$ cat src/rtl/sha_hex_pkg.sv
// Shared definitions for the sha512 digest-to-hex-text serializer.
//   CH_SP / CH_NL : separator and record terminator bytes
//   REC_BYTES     : bytes in one emitted text record
//   hex_char      : nibble -> lowercase ASCII hex digit
//   state_e       : serializer FSM states
package sha_hex_pkg;

    localparam logic [7:0] CH_SP = 8'h20;
    localparam logic [7:0] CH_NL = 8'h0A;

    typedef enum logic [2:0] {
        StIdle,
        StId,
        StSp,
        StDig,
        StNl
    } state_e;

    // id chars + space + digest chars + newline
    function automatic int unsigned REC_BYTES(input int unsigned id_bits,
                                              input int unsigned digest_bits);
        return id_bits / 4 + digest_bits / 4 + 2;
    endfunction

    // 0..9 -> '0'..'9', 10..15 -> 'a'..'f'
    function automatic logic [7:0] hex_char(input logic [3:0] nibble);
        logic [7:0] ch;
        if (nibble < 4'd10) begin
            ch = 8'h30 + {4'h0, nibble};
        end else begin
            ch = 8'h57 + {4'h0, nibble};
        end
        return ch;
    endfunction

endpackage

$ cat src/rtl/sha_rec_fifo.sv
// Record FIFO between the sha512 result pulse and the hex serializer.
// Ports:
//   clk, rst      : clock, synchronous active-high reset
//   push, wdata   : write strobe and record; ignored when full unless popping this cycle
//   pop           : remove the head record (ignored when empty)
//   rdata         : head record (combinational read)
//   rdata_next    : record behind the head, valid when more=1
//   full, empty   : occupancy flags
//   more          : at least two records stored
module sha_rec_fifo #(
    parameter int unsigned WIDTH = 544,
    parameter int unsigned AW    = 2
) (
    input  logic             clk,
    input  logic             rst,
    input  logic             push,
    input  logic [WIDTH-1:0] wdata,
    input  logic             pop,
    output logic [WIDTH-1:0] rdata,
    output logic [WIDTH-1:0] rdata_next,
    output logic             full,
    output logic             empty,
    output logic             more
);

    localparam int unsigned DEPTH    = 1 << AW;
    localparam logic [AW:0] FULL_CNT = (AW + 1)'(DEPTH);

    logic [WIDTH-1:0] mem_q [DEPTH];
    logic [AW-1:0]    wr_ptr_q, wr_ptr_d;
    logic [AW-1:0]    rd_ptr_q, rd_ptr_d;
    logic [AW:0]      count_q, count_d;
    logic             do_push, do_pop;

    always_comb begin
        full  = (count_q == FULL_CNT);
        empty = (count_q == '0);
        more  = (count_q > (AW + 1)'(1));

        do_pop  = pop & ~empty;
        // A pop frees the head slot this cycle, so a push at full still fits.
        do_push = push & (~full | do_pop);

        wr_ptr_d = wr_ptr_q;
        rd_ptr_d = rd_ptr_q;
        count_d  = count_q;
        if (do_push) begin
            wr_ptr_d = wr_ptr_q + AW'(1);
        end
        if (do_pop) begin
            rd_ptr_d = rd_ptr_q + AW'(1);
        end
        if (do_push && !do_pop) begin
            count_d = count_q + (AW + 1)'(1);
        end else if (!do_push && do_pop) begin
            count_d = count_q - (AW + 1)'(1);
        end
    end

    // Read-first: at full with push+pop, wr_ptr == rd_ptr; the head is read
    // combinationally this cycle and overwritten at the edge.
    assign rdata      = mem_q[rd_ptr_q];
    assign rdata_next = mem_q[rd_ptr_q + AW'(1)];

    always_ff @(posedge clk) begin
        if (do_push) begin
            mem_q[wr_ptr_q] <= wdata;
        end
    end

    always_ff @(posedge clk) begin
        if (rst) begin
            wr_ptr_q <= '0;
            rd_ptr_q <= '0;
            count_q  <= '0;
        end else begin
            wr_ptr_q <= wr_ptr_d;
            rd_ptr_q <= rd_ptr_d;
            count_q  <= count_d;
        end
    end

endmodule

$ cat src/rtl/sha_digest_hexout.sv
// Converts sha512 result pulses into lowercase hex text lines on a byte stream.
// Each record: ID_BITS/4 id chars, ' ', DIGEST_BITS/4 digest chars, '\n'.
// Ports:
//   clk, rst         : clock, synchronous active-high reset
//   ivalid, iid, isha: one-cycle result strobe, id and digest (no backpressure)
//   tvalid, tready   : output byte handshake (registered, tvalid independent of tready)
//   tdata, tlast     : ASCII byte, high on each record's newline
//   overflow         : sticky, set when a result was dropped at a full FIFO
module sha_digest_hexout
    import sha_hex_pkg::*;
#(
    parameter int unsigned ID_BITS     = 32,
    parameter int unsigned DIGEST_BITS = 512,
    parameter int unsigned FIFO_AW     = 2
) (
    input  logic                   clk,
    input  logic                   rst,
    input  logic                   ivalid,
    input  logic [ID_BITS-1:0]     iid,
    input  logic [DIGEST_BITS-1:0] isha,
    output logic                   tvalid,
    input  logic                   tready,
    output logic [7:0]             tdata,
    output logic                   tlast,
    output logic                   overflow
);

    localparam int unsigned ID_N  = ID_BITS / 4;
    localparam int unsigned DIG_N = DIGEST_BITS / 4;
    localparam int unsigned MAX_N = (ID_N > DIG_N) ? ID_N : DIG_N;
    localparam int unsigned CNT_W = $clog2(MAX_N + 1);
    localparam int unsigned REC_W = ID_BITS + DIGEST_BITS;

    localparam logic [CNT_W-1:0] ID_LAST  = CNT_W'(ID_N - 1);
    localparam logic [CNT_W-1:0] DIG_LAST = CNT_W'(DIG_N - 1);
    localparam logic [CNT_W-1:0] CNT_ONE  = CNT_W'(1);

    if (ID_BITS == 0 || (ID_BITS % 4) != 0) begin : g_bad_id_bits
        $error("ID_BITS must be a non-zero multiple of 4");
    end
    if (DIGEST_BITS == 0 || (DIGEST_BITS % 4) != 0) begin : g_bad_digest_bits
        $error("DIGEST_BITS must be a non-zero multiple of 4");
    end

    // ------------------------------------------------------------------
    // Record FIFO
    // ------------------------------------------------------------------
    logic             fifo_full, fifo_empty, fifo_more;
    logic             pop;
    logic [REC_W-1:0] fifo_rdata, fifo_rdata_next;

    sha_rec_fifo #(
        .WIDTH (REC_W),
        .AW    (FIFO_AW)
    ) u_fifo (
        .clk        (clk),
        .rst        (rst),
        .push       (ivalid),
        .wdata      ({iid, isha}),
        .pop        (pop),
        .rdata      (fifo_rdata),
        .rdata_next (fifo_rdata_next),
        .full       (fifo_full),
        .empty      (fifo_empty),
        .more       (fifo_more)
    );

    logic [ID_BITS-1:0]     head_id, next_id;
    logic [DIGEST_BITS-1:0] head_dig, next_dig;

    assign head_id  = fifo_rdata[REC_W-1 -: ID_BITS];
    assign head_dig = fifo_rdata[DIGEST_BITS-1:0];
    assign next_id  = fifo_rdata_next[REC_W-1 -: ID_BITS];
    assign next_dig = fifo_rdata_next[DIGEST_BITS-1:0];

    // ------------------------------------------------------------------
    // Serializer state
    // ------------------------------------------------------------------
    state_e                 state_q, state_d;
    logic [CNT_W-1:0]       cnt_q, cnt_d;
    logic [ID_BITS-1:0]     sr_id_q, sr_id_d;
    logic [DIGEST_BITS-1:0] sr_dig_q, sr_dig_d;
    logic                   tvalid_q, tvalid_d;
    logic [7:0]             tdata_q, tdata_d;
    logic                   tlast_q, tlast_d;
    logic                   overflow_q, overflow_d;

    logic load_en;
    logic accept;

    // Output register may take a new byte when empty or being drained now.
    assign load_en = ~tvalid_q | tready;
    assign accept  = tvalid_q & tready;

    always_comb begin
        state_d    = state_q;
        cnt_d      = cnt_q;
        sr_id_d    = sr_id_q;
        sr_dig_d   = sr_dig_q;
        tvalid_d   = tvalid_q;
        tdata_d    = tdata_q;
        tlast_d    = tlast_q;
        pop        = 1'b0;

        if (accept) begin
            tvalid_d = 1'b0;
            tlast_d  = 1'b0;
        end

        unique case (state_q)
            StIdle: begin
                if (!fifo_empty) begin
                    sr_id_d  = head_id;
                    sr_dig_d = head_dig;
                    cnt_d    = '0;
                    state_d  = StId;
                end
            end

            StId: begin
                if (load_en) begin
                    tvalid_d = 1'b1;
                    tdata_d  = hex_char(sr_id_q[ID_BITS-1 -: 4]);
                    tlast_d  = 1'b0;
                    sr_id_d  = sr_id_q << 4;
                    if (cnt_q == ID_LAST) begin
                        cnt_d   = '0;
                        state_d = StSp;
                    end else begin
                        cnt_d = cnt_q + CNT_ONE;
                    end
                end
            end

            StSp: begin
                if (load_en) begin
                    tvalid_d = 1'b1;
                    tdata_d  = CH_SP;
                    tlast_d  = 1'b0;
                    cnt_d    = '0;
                    state_d  = StDig;
                end
            end

            StDig: begin
                if (load_en) begin
                    tvalid_d = 1'b1;
                    tdata_d  = hex_char(sr_dig_q[DIGEST_BITS-1 -: 4]);
                    tlast_d  = 1'b0;
                    sr_dig_d = sr_dig_q << 4;
                    if (cnt_q == DIG_LAST) begin
                        cnt_d   = '0;
                        state_d = StNl;
                    end else begin
                        cnt_d = cnt_q + CNT_ONE;
                    end
                end
            end

            StNl: begin
                // tlast_q distinguishes "newline still to load" from
                // "newline sitting in the output register".
                if (!tlast_q) begin
                    if (load_en) begin
                        tvalid_d = 1'b1;
                        tdata_d  = CH_NL;
                        tlast_d  = 1'b1;
                    end
                end else if (tready) begin
                    pop = 1'b1;
                    if (fifo_more) begin
                        // Next record sits behind the head being popped; start it
                        // in the same edge so the stream has no bubble.
                        sr_id_d  = next_id << 4;
                        sr_dig_d = next_dig;
                        tvalid_d = 1'b1;
                        tdata_d  = hex_char(next_id[ID_BITS-1 -: 4]);
                        tlast_d  = 1'b0;
                        if (ID_N == 1) begin
                            cnt_d   = '0;
                            state_d = StSp;
                        end else begin
                            cnt_d   = CNT_ONE;
                            state_d = StId;
                        end
                    end else begin
                        state_d = StIdle;
                    end
                end
            end

            default: begin
                state_d = StIdle;
            end
        endcase

        overflow_d = overflow_q | (ivalid & fifo_full & ~pop);
    end

    always_ff @(posedge clk) begin
        if (rst) begin
            state_q    <= StIdle;
            cnt_q      <= '0;
            sr_id_q    <= '0;
            sr_dig_q   <= '0;
            tvalid_q   <= 1'b0;
            tdata_q    <= '0;
            tlast_q    <= 1'b0;
            overflow_q <= 1'b0;
        end else begin
            state_q    <= state_d;
            cnt_q      <= cnt_d;
            sr_id_q    <= sr_id_d;
            sr_dig_q   <= sr_dig_d;
            tvalid_q   <= tvalid_d;
            tdata_q    <= tdata_d;
            tlast_q    <= tlast_d;
            overflow_q <= overflow_d;
        end
    end

    assign tvalid   = tvalid_q;
    assign tdata    = tdata_q;
    assign tlast    = tlast_q;
    assign overflow = overflow_q;

endmodule
$ cat config.mk
export PLATFORM = ihp-sg13g2
export DESIGN_NAME = sha_digest_hexout
export DESIGN_NICKNAME = d
export VERILOG_FILES = /design/src/rtl/sha_hex_pkg.sv /design/src/rtl/sha_rec_fifo.sv /design/src/rtl/sha_digest_hexout.sv
export SDC_FILE = /design/constraint.sdc
export NUM_CORES = 2
export LEC_CHECK = 0
export ABC_AREA = 1
export BUFFER_PORTS_ARGS = -buffer_cell sg13g2_buf_4
export CORE_ASPECT_RATIO = 1.75
export CORE_MARGIN = 24
export CORE_UTILIZATION = 62
export DETAILED_ROUTE_END_ITERATION = 8
export PLACE_DENSITY = 0.9
export SYNTH_ARGS = -nofsm -noshare
export SYNTH_HDL_FRONTEND = slang
export SYNTH_HIERARCHICAL = 1
export SYNTH_SLANG_ARGS = --single-unit
$ cat constraint.sdc
create_clock -name clk -period 2.08 [get_ports clk]
set_input_delay 0.208 -clock clk [delete_from_list [all_inputs] [get_ports clk]]
set_output_delay 0.208 -clock clk [all_outputs]
set_load 0.005 [all_outputs]
Word level (Yosys, flattened, before mapping):

Memories as Yosys holds them, arrays and structs flattened. A register that Yosys moved wholly into a read port is not among the register bits.
Index checks and enable logic that the tools add are counted.
W data, S select, Z words.

* register bits after elaboration: 573
* bits in writable memories: 2176
* word-level logic and storage cells: 140
* memories: 1

* $add $sub $neg: 11
* magnitude comparators: 4
* equality and inequality tests: 19
* mux-type cells: 65
* bitwise operators: 12
* reduce and logical (&&, ||, !) cells: 17

Memory list
* u_fifo.mem_q: depth 4, width 544, read ports 2, clocked after memory_dff 1, write ports 1, line sha_rec_fifo.sv:29 `logic [WIDTH-1:0] mem_q [DEPTH];`

Operator list (number)
* $mux W512: 5
* $pmux W512 S3: 1
* $mux W32: 5
* $mux W8: 19
* $pmux W32 S3: 1
* $pmux W8 S5: 1
* $pmux W8 S4: 1
* $mux W3: 10
* $add A7 B4 Y8 const A: 3
* $add A6 B4 Y7 const A: 3
* $ne A2 B2 Y1 const B: 9
* $mux W1: 17
* $reduce_and A8 Y1: 2
* $pmux W3 S5: 1
* $lt A4 B4 Y1 const B: 3
* $reduce_and A6 Y1: 2
* $ne A3 B3 Y1 const B: 3
* $add A8 B1 Y8 const B: 1
* $eq A8 B3 Y1 const B: 1
* $eq A8 B7 Y1 const B: 1
* $reduce_and A7 Y1: 1
* $eq A3 B2 Y1 const B: 2
* $eq A3 B3 Y1 const B: 2
* $logic_not A3 Y1: 2
* 17 further kinds: 32

Longest topological paths before layout:

* word-level depth: 10
* depth in mapped cells: 17
* mapped depth without buffers: 11

Hierarchy:

The synthesis kept the hierarchy.

By module, submodules not included
* sha_rec_fifo: instances 1, cells each 13786, area an instance 215246.5 µm², seq. area each 107040.5 µm²
* sha_digest_hexout: instances 1, cells each 3322, area an instance 57402.8 µm², seq. area each 27678.7 µm²

Least setup slack after synthesis:

OpenSTA, ideal clock, no wires.

* path type: register to register
* start point: reg state_q[0]
* end point: mem u_fifo.mem_q[3][100]
* library setup time: 0.126 ns
* arrival time: 1.526 ns
* required time: 1.954 ns
* setup slack: 0.428 ns
* stages on the path, launching flop included: 17
* buffers on the path: 7
* period minus slack after synthesis: 1.652 ns
* cell sequence: dfrbpq_1 -> buf_8 -> nor2_2 -> nand2_2 -> buf_2 -> nor2_1 -> inv_1 -> nand3_1 -> buf_4 -> nand2_2 -> nor2_2 -> nand2_2 -> buf_8 -> buf_16 -> buf_16 -> buf_16 -> o21ai_1

* longest elaborated chain between the ends: 7

RTL lines
* from (decl): line sha_digest_hexout.sv:79 `state_e state_q, state_d;`
* from (signal assigned): line sha_digest_hexout.sv:202 `state_q <= StIdle;`
* from (signal assigned): line sha_digest_hexout.sv:211 `state_q <= state_d;`
* $eq A3 B3 Y1: line sha_digest_hexout.sv:110 `unique case (state_q)`
* $mux W1: line sha_digest_hexout.sv:110
* named net pop: line sha_digest_hexout.sv:49 `logic pop;`
* $and A1 B1 Y1: line sha_rec_fifo.sv:40 `do_pop = pop & ~empty;`
* $or A1 B1 Y1: line sha_rec_fifo.sv:42 `do_push = push & (~full | do_pop);`
* $and A1 B1 Y1: line sha_rec_fifo.sv:42
* $mux W1: line sha_rec_fifo.sv:66 `if (do_push) begin`
* $mux W1 (implied by the code): line sha_rec_fifo.sv:67 `mem_q[wr_ptr_q] <= wdata;`
* to (decl): line sha_rec_fifo.sv:29

The timed path passes the listed nets, and every way through them passes these cells.

==> results.toml <==
[grt]
grt_usage_pct = 18.87
grt_pass1_wl_mm = 1142
grt_overflow = 0
gr-usage-metal2_pct = 48.30
grtUsagemetal4_pct = 6.420
grt_max_degree = 9
antenna_found_initial = 13
grt_pass1_vias = 145300
busiest_layer = "Metal2"
metal3_usage_pct = 23.72

[cells_and_area]
fillers = 16520
area_delta_synth_final_pct = 19.73
fin_util_pct = 74.62
regArea_mm2 = 0.1347
nets = 22990
final_cells = 22480
postLayoutCellArea_mm2 = 0.3265
multi_input_area_mm2 = 0.1082
final_common_cell = "nand2_1"
final_cell_mix = "nand2_1, dfrbpq_1, tiehi, a21oi_1, o21ai_1"
drive_gt1_share_pct = 8.164

[sta]
postLayoutSetupSlackWorst_ns = 0.09041
fmax_ghz = 0.5026
worst_pin_slew_ns = 0.3704
slew_violations = 0
worst_hold_slack_ns = 0.3007
hold_viol = 0
finalSetupViolCount = 0
rsz0062_at_grt = "yes"
relSlewSlack_pct = 85.23
skew_ns = 0.01214
fin_crit_sh_pct = 95.65
drv_fanout = 0
fin_crit_ns = 1.990

[synth]
ys_seq_area_share_pct = 49.41
avgSynthCellArea_um2 = 15.94
yosys.area_share.simple_pct = 17.70
synthXorXnorAreaFrac_pct = 0
synth_cell_types = 32
yosysTopAreaCell = "dfrbpq_1"
synth_cells = 17110
synth_compound_area_share_pct = 21.96
netlist.area_leader.share_pct = 49.41
yosys-top-cells-area = "dfrbpq_1, nand2_1, a21oi_1, o21ai_1, a22oi_1"
synth_area_mm2 = 0.2727
synth_seq_cells = 2750
synth_comb_area_leader = "compound AO/OA/AOI/OAI gates"
synthMuxAreaShare_pct = 0
yosysWarnings = 4

[floorplanning]
num_rows = 231
tapCellCount = 0
die_h_um = 925.3
die_w_um = 549.3
start_util_pct = 62.32
die-area_mm2 = 0.5083
pin_count = 559
core_area_mm2 = 0.4376

[route]
routed_via_density = 7.057
wl_metal2_mm = 353.9
wl_metal3_mm = 278.7
wl_metal4_mm = 144.9
routedWlPerCell_um = 34.71
drcViolationCount = 0
first_pass_iters = 6
vias = 158700
drt-total-wl_mm = 780.4
ant_nets = 0
drt-initial-drc-count = 19350

[power_and_ir_drop]
p_leak_nw = 9810
powerDensity_mw_per_mm2 = 567.8
power.ir.vdd_worst_uv = 29190

[setup_path]
critPathLaunchType = "flop"
cp.required_ns = 2.40
regToRegSetupSlack_ns = 0.09
cp_max_fo = 8
arrival_ns = 2.31
end_kind = "flop"
timing.rr.end = "sr_dig_q[86]$_SDFFE_PP0P_"
crit_type = "reg -> reg"
ff2ff_path_depth = 9

[placement]
pre_cts_slack_ns = -0.02574
dp.cells = 21470
place.gp.congestion = 0.5433
portBuffers = 557
dpl_cell_area_mm2 = 0.2966
hpwl_mm = 528.8

[min_path]
holdPathEnd = "u_fifo/mem_q[0][165]$_DFFE_PP_"
min_path_type = "reg -> reg"
holdPathStages = 2
hp-start = "u_fifo/mem_q[0][165]$_DFFE_PP_"

[run_status]
status = "complete, no violations"

[clock_network]
clock_sinks = 2750
clock_latency_ns = 0.46
post_cts.repair.setup_buffers = 0
path_clk_slew_ns = 0.03
root_buffer = "buf_16"
ctsHtreeMaxLevel = 6
clock_path_buffers = 4
cts_tree = "done"
cts_buffers = 417

[flow_run]
cap_violations = 0
sequential cells by signal, summed over array words and instances (netlist names), named ones only:
| signal | flops |
|---|---|
| u_fifo/mem_q | 2176 |
| sr_dig_q | 512 |
| sr_id_q | 32 |
| cnt_q | 8 |
| tdata | 7 |
| state_q | 3 |
| u_fifo/count_q | 3 |
| u_fifo/rd_ptr_q | 2 |
| u_fifo/wr_ptr_q | 2 |
| overflow | 1 |
| tlast | 1 |
| tvalid | 1 |
where the power goes:
part	internal [mW]	switching (mW)	total, mW
clock network	31.9	17.2	49.1
logic	12.9	18.7	31.6
registers	94.0	10.6	105
total	139	46.5	185
worst max path at each step:
stage,to,cells past startpoint,start
floorplan,u_fifo/mem_q[3][100]$_DFFE_PP_,16,state_q[0]$_SDFFE_PP0P_
global placement,sr_dig_q[45]$_SDFFE_PP0P_,9,u_fifo/rd_ptr_q[1]$_SDFFE_PP0P_
detailed placement,sr_dig_q[243]$_SDFFE_PP0P_,12,state_q[0]$_SDFFE_PP0P_
CTS,sr_dig_q[27]$_SDFFE_PP0P_,9,u_fifo/rd_ptr_q[1]$_SDFFE_PP0P_
global route,sr_dig_q[64]$_SDFFE_PP0P_,11,state_q[0]$_SDFFE_PP0P_
finish,sr_dig_q[86]$_SDFFE_PP0P_,9,flop
cells by family after synthesis:
group,Yosys count
other cells,3
buf+inv,2182
simple gates,6109
flops,2750
compound gates,6064
final cells by class:
type	instances	area share, %
multi-input cells	12170	33.14
repair buffers	3758	12.14
flip-flops and latches	2750	41.26
tie cells	2751	6.115
inverters	586	0.9841
clock buffers	457	6.349
clock inverters	1	0.002223
diodes	5	0.008336
layer usage:
metal	share of wire [%]	up-vias
Metal5	0.36	-
Metal4	19	510
Metal3	36	16010
Metal2	45	72790
Metal1	-	69340
Yosys cell counts:
library cell,instances
buf_1,555
a22oi_1,1120
nand4_1,2
dfrbpq_1,2750
nand2_2,248
nor4_1,2
buf_2,383
nor2_1,604
nor2_2,5
buf_4,170
inv_2,5
a221oi_1,508
a21oi_1,2230
nand2_1,3621
nor3_1,19
nand3b_1,1
a21o_1,13
nor2b_2,1
nand3_1,548
nand2b_1,539
a21oi_2,10
or3_1,2
nor2b_1,514
tielo,1
inv_4,2
o21ai_1,2183
and3_1,1
buf_16,234
nor3_2,2
tiehi,2
buf_8,254
inv_1,579
timing repair:
action                                   CTS  global route
hold buffers                             549             0
hold endpoints to repair                2193             0
endpoints found under the setup margin    17           371
resized for setup                          1            70
pin swaps                                  0            10
stage by stage:
step,total power [mW],TNS [ns]
after global placement,129.8,0
after detailed placement,131.8,-0.07340
after CTS,181.4,0
after floorplan,124.1,0
final,185.4,0
after global routing,190.5,-0.04615
worst max-delay path, cell delays in order (launching register included):
cell and delay (ns):
dfrbpq_1 0.24, buf_8 0.14, buf_1 0.21, buf_1 0.28
buf_1 0.28, a21oi_1 0.13, a22oi_1 0.16, nor2b_1 0.16
a221oi_1 0.07, a21oi_1 0.16
Power figures use the tool's default switching activity.
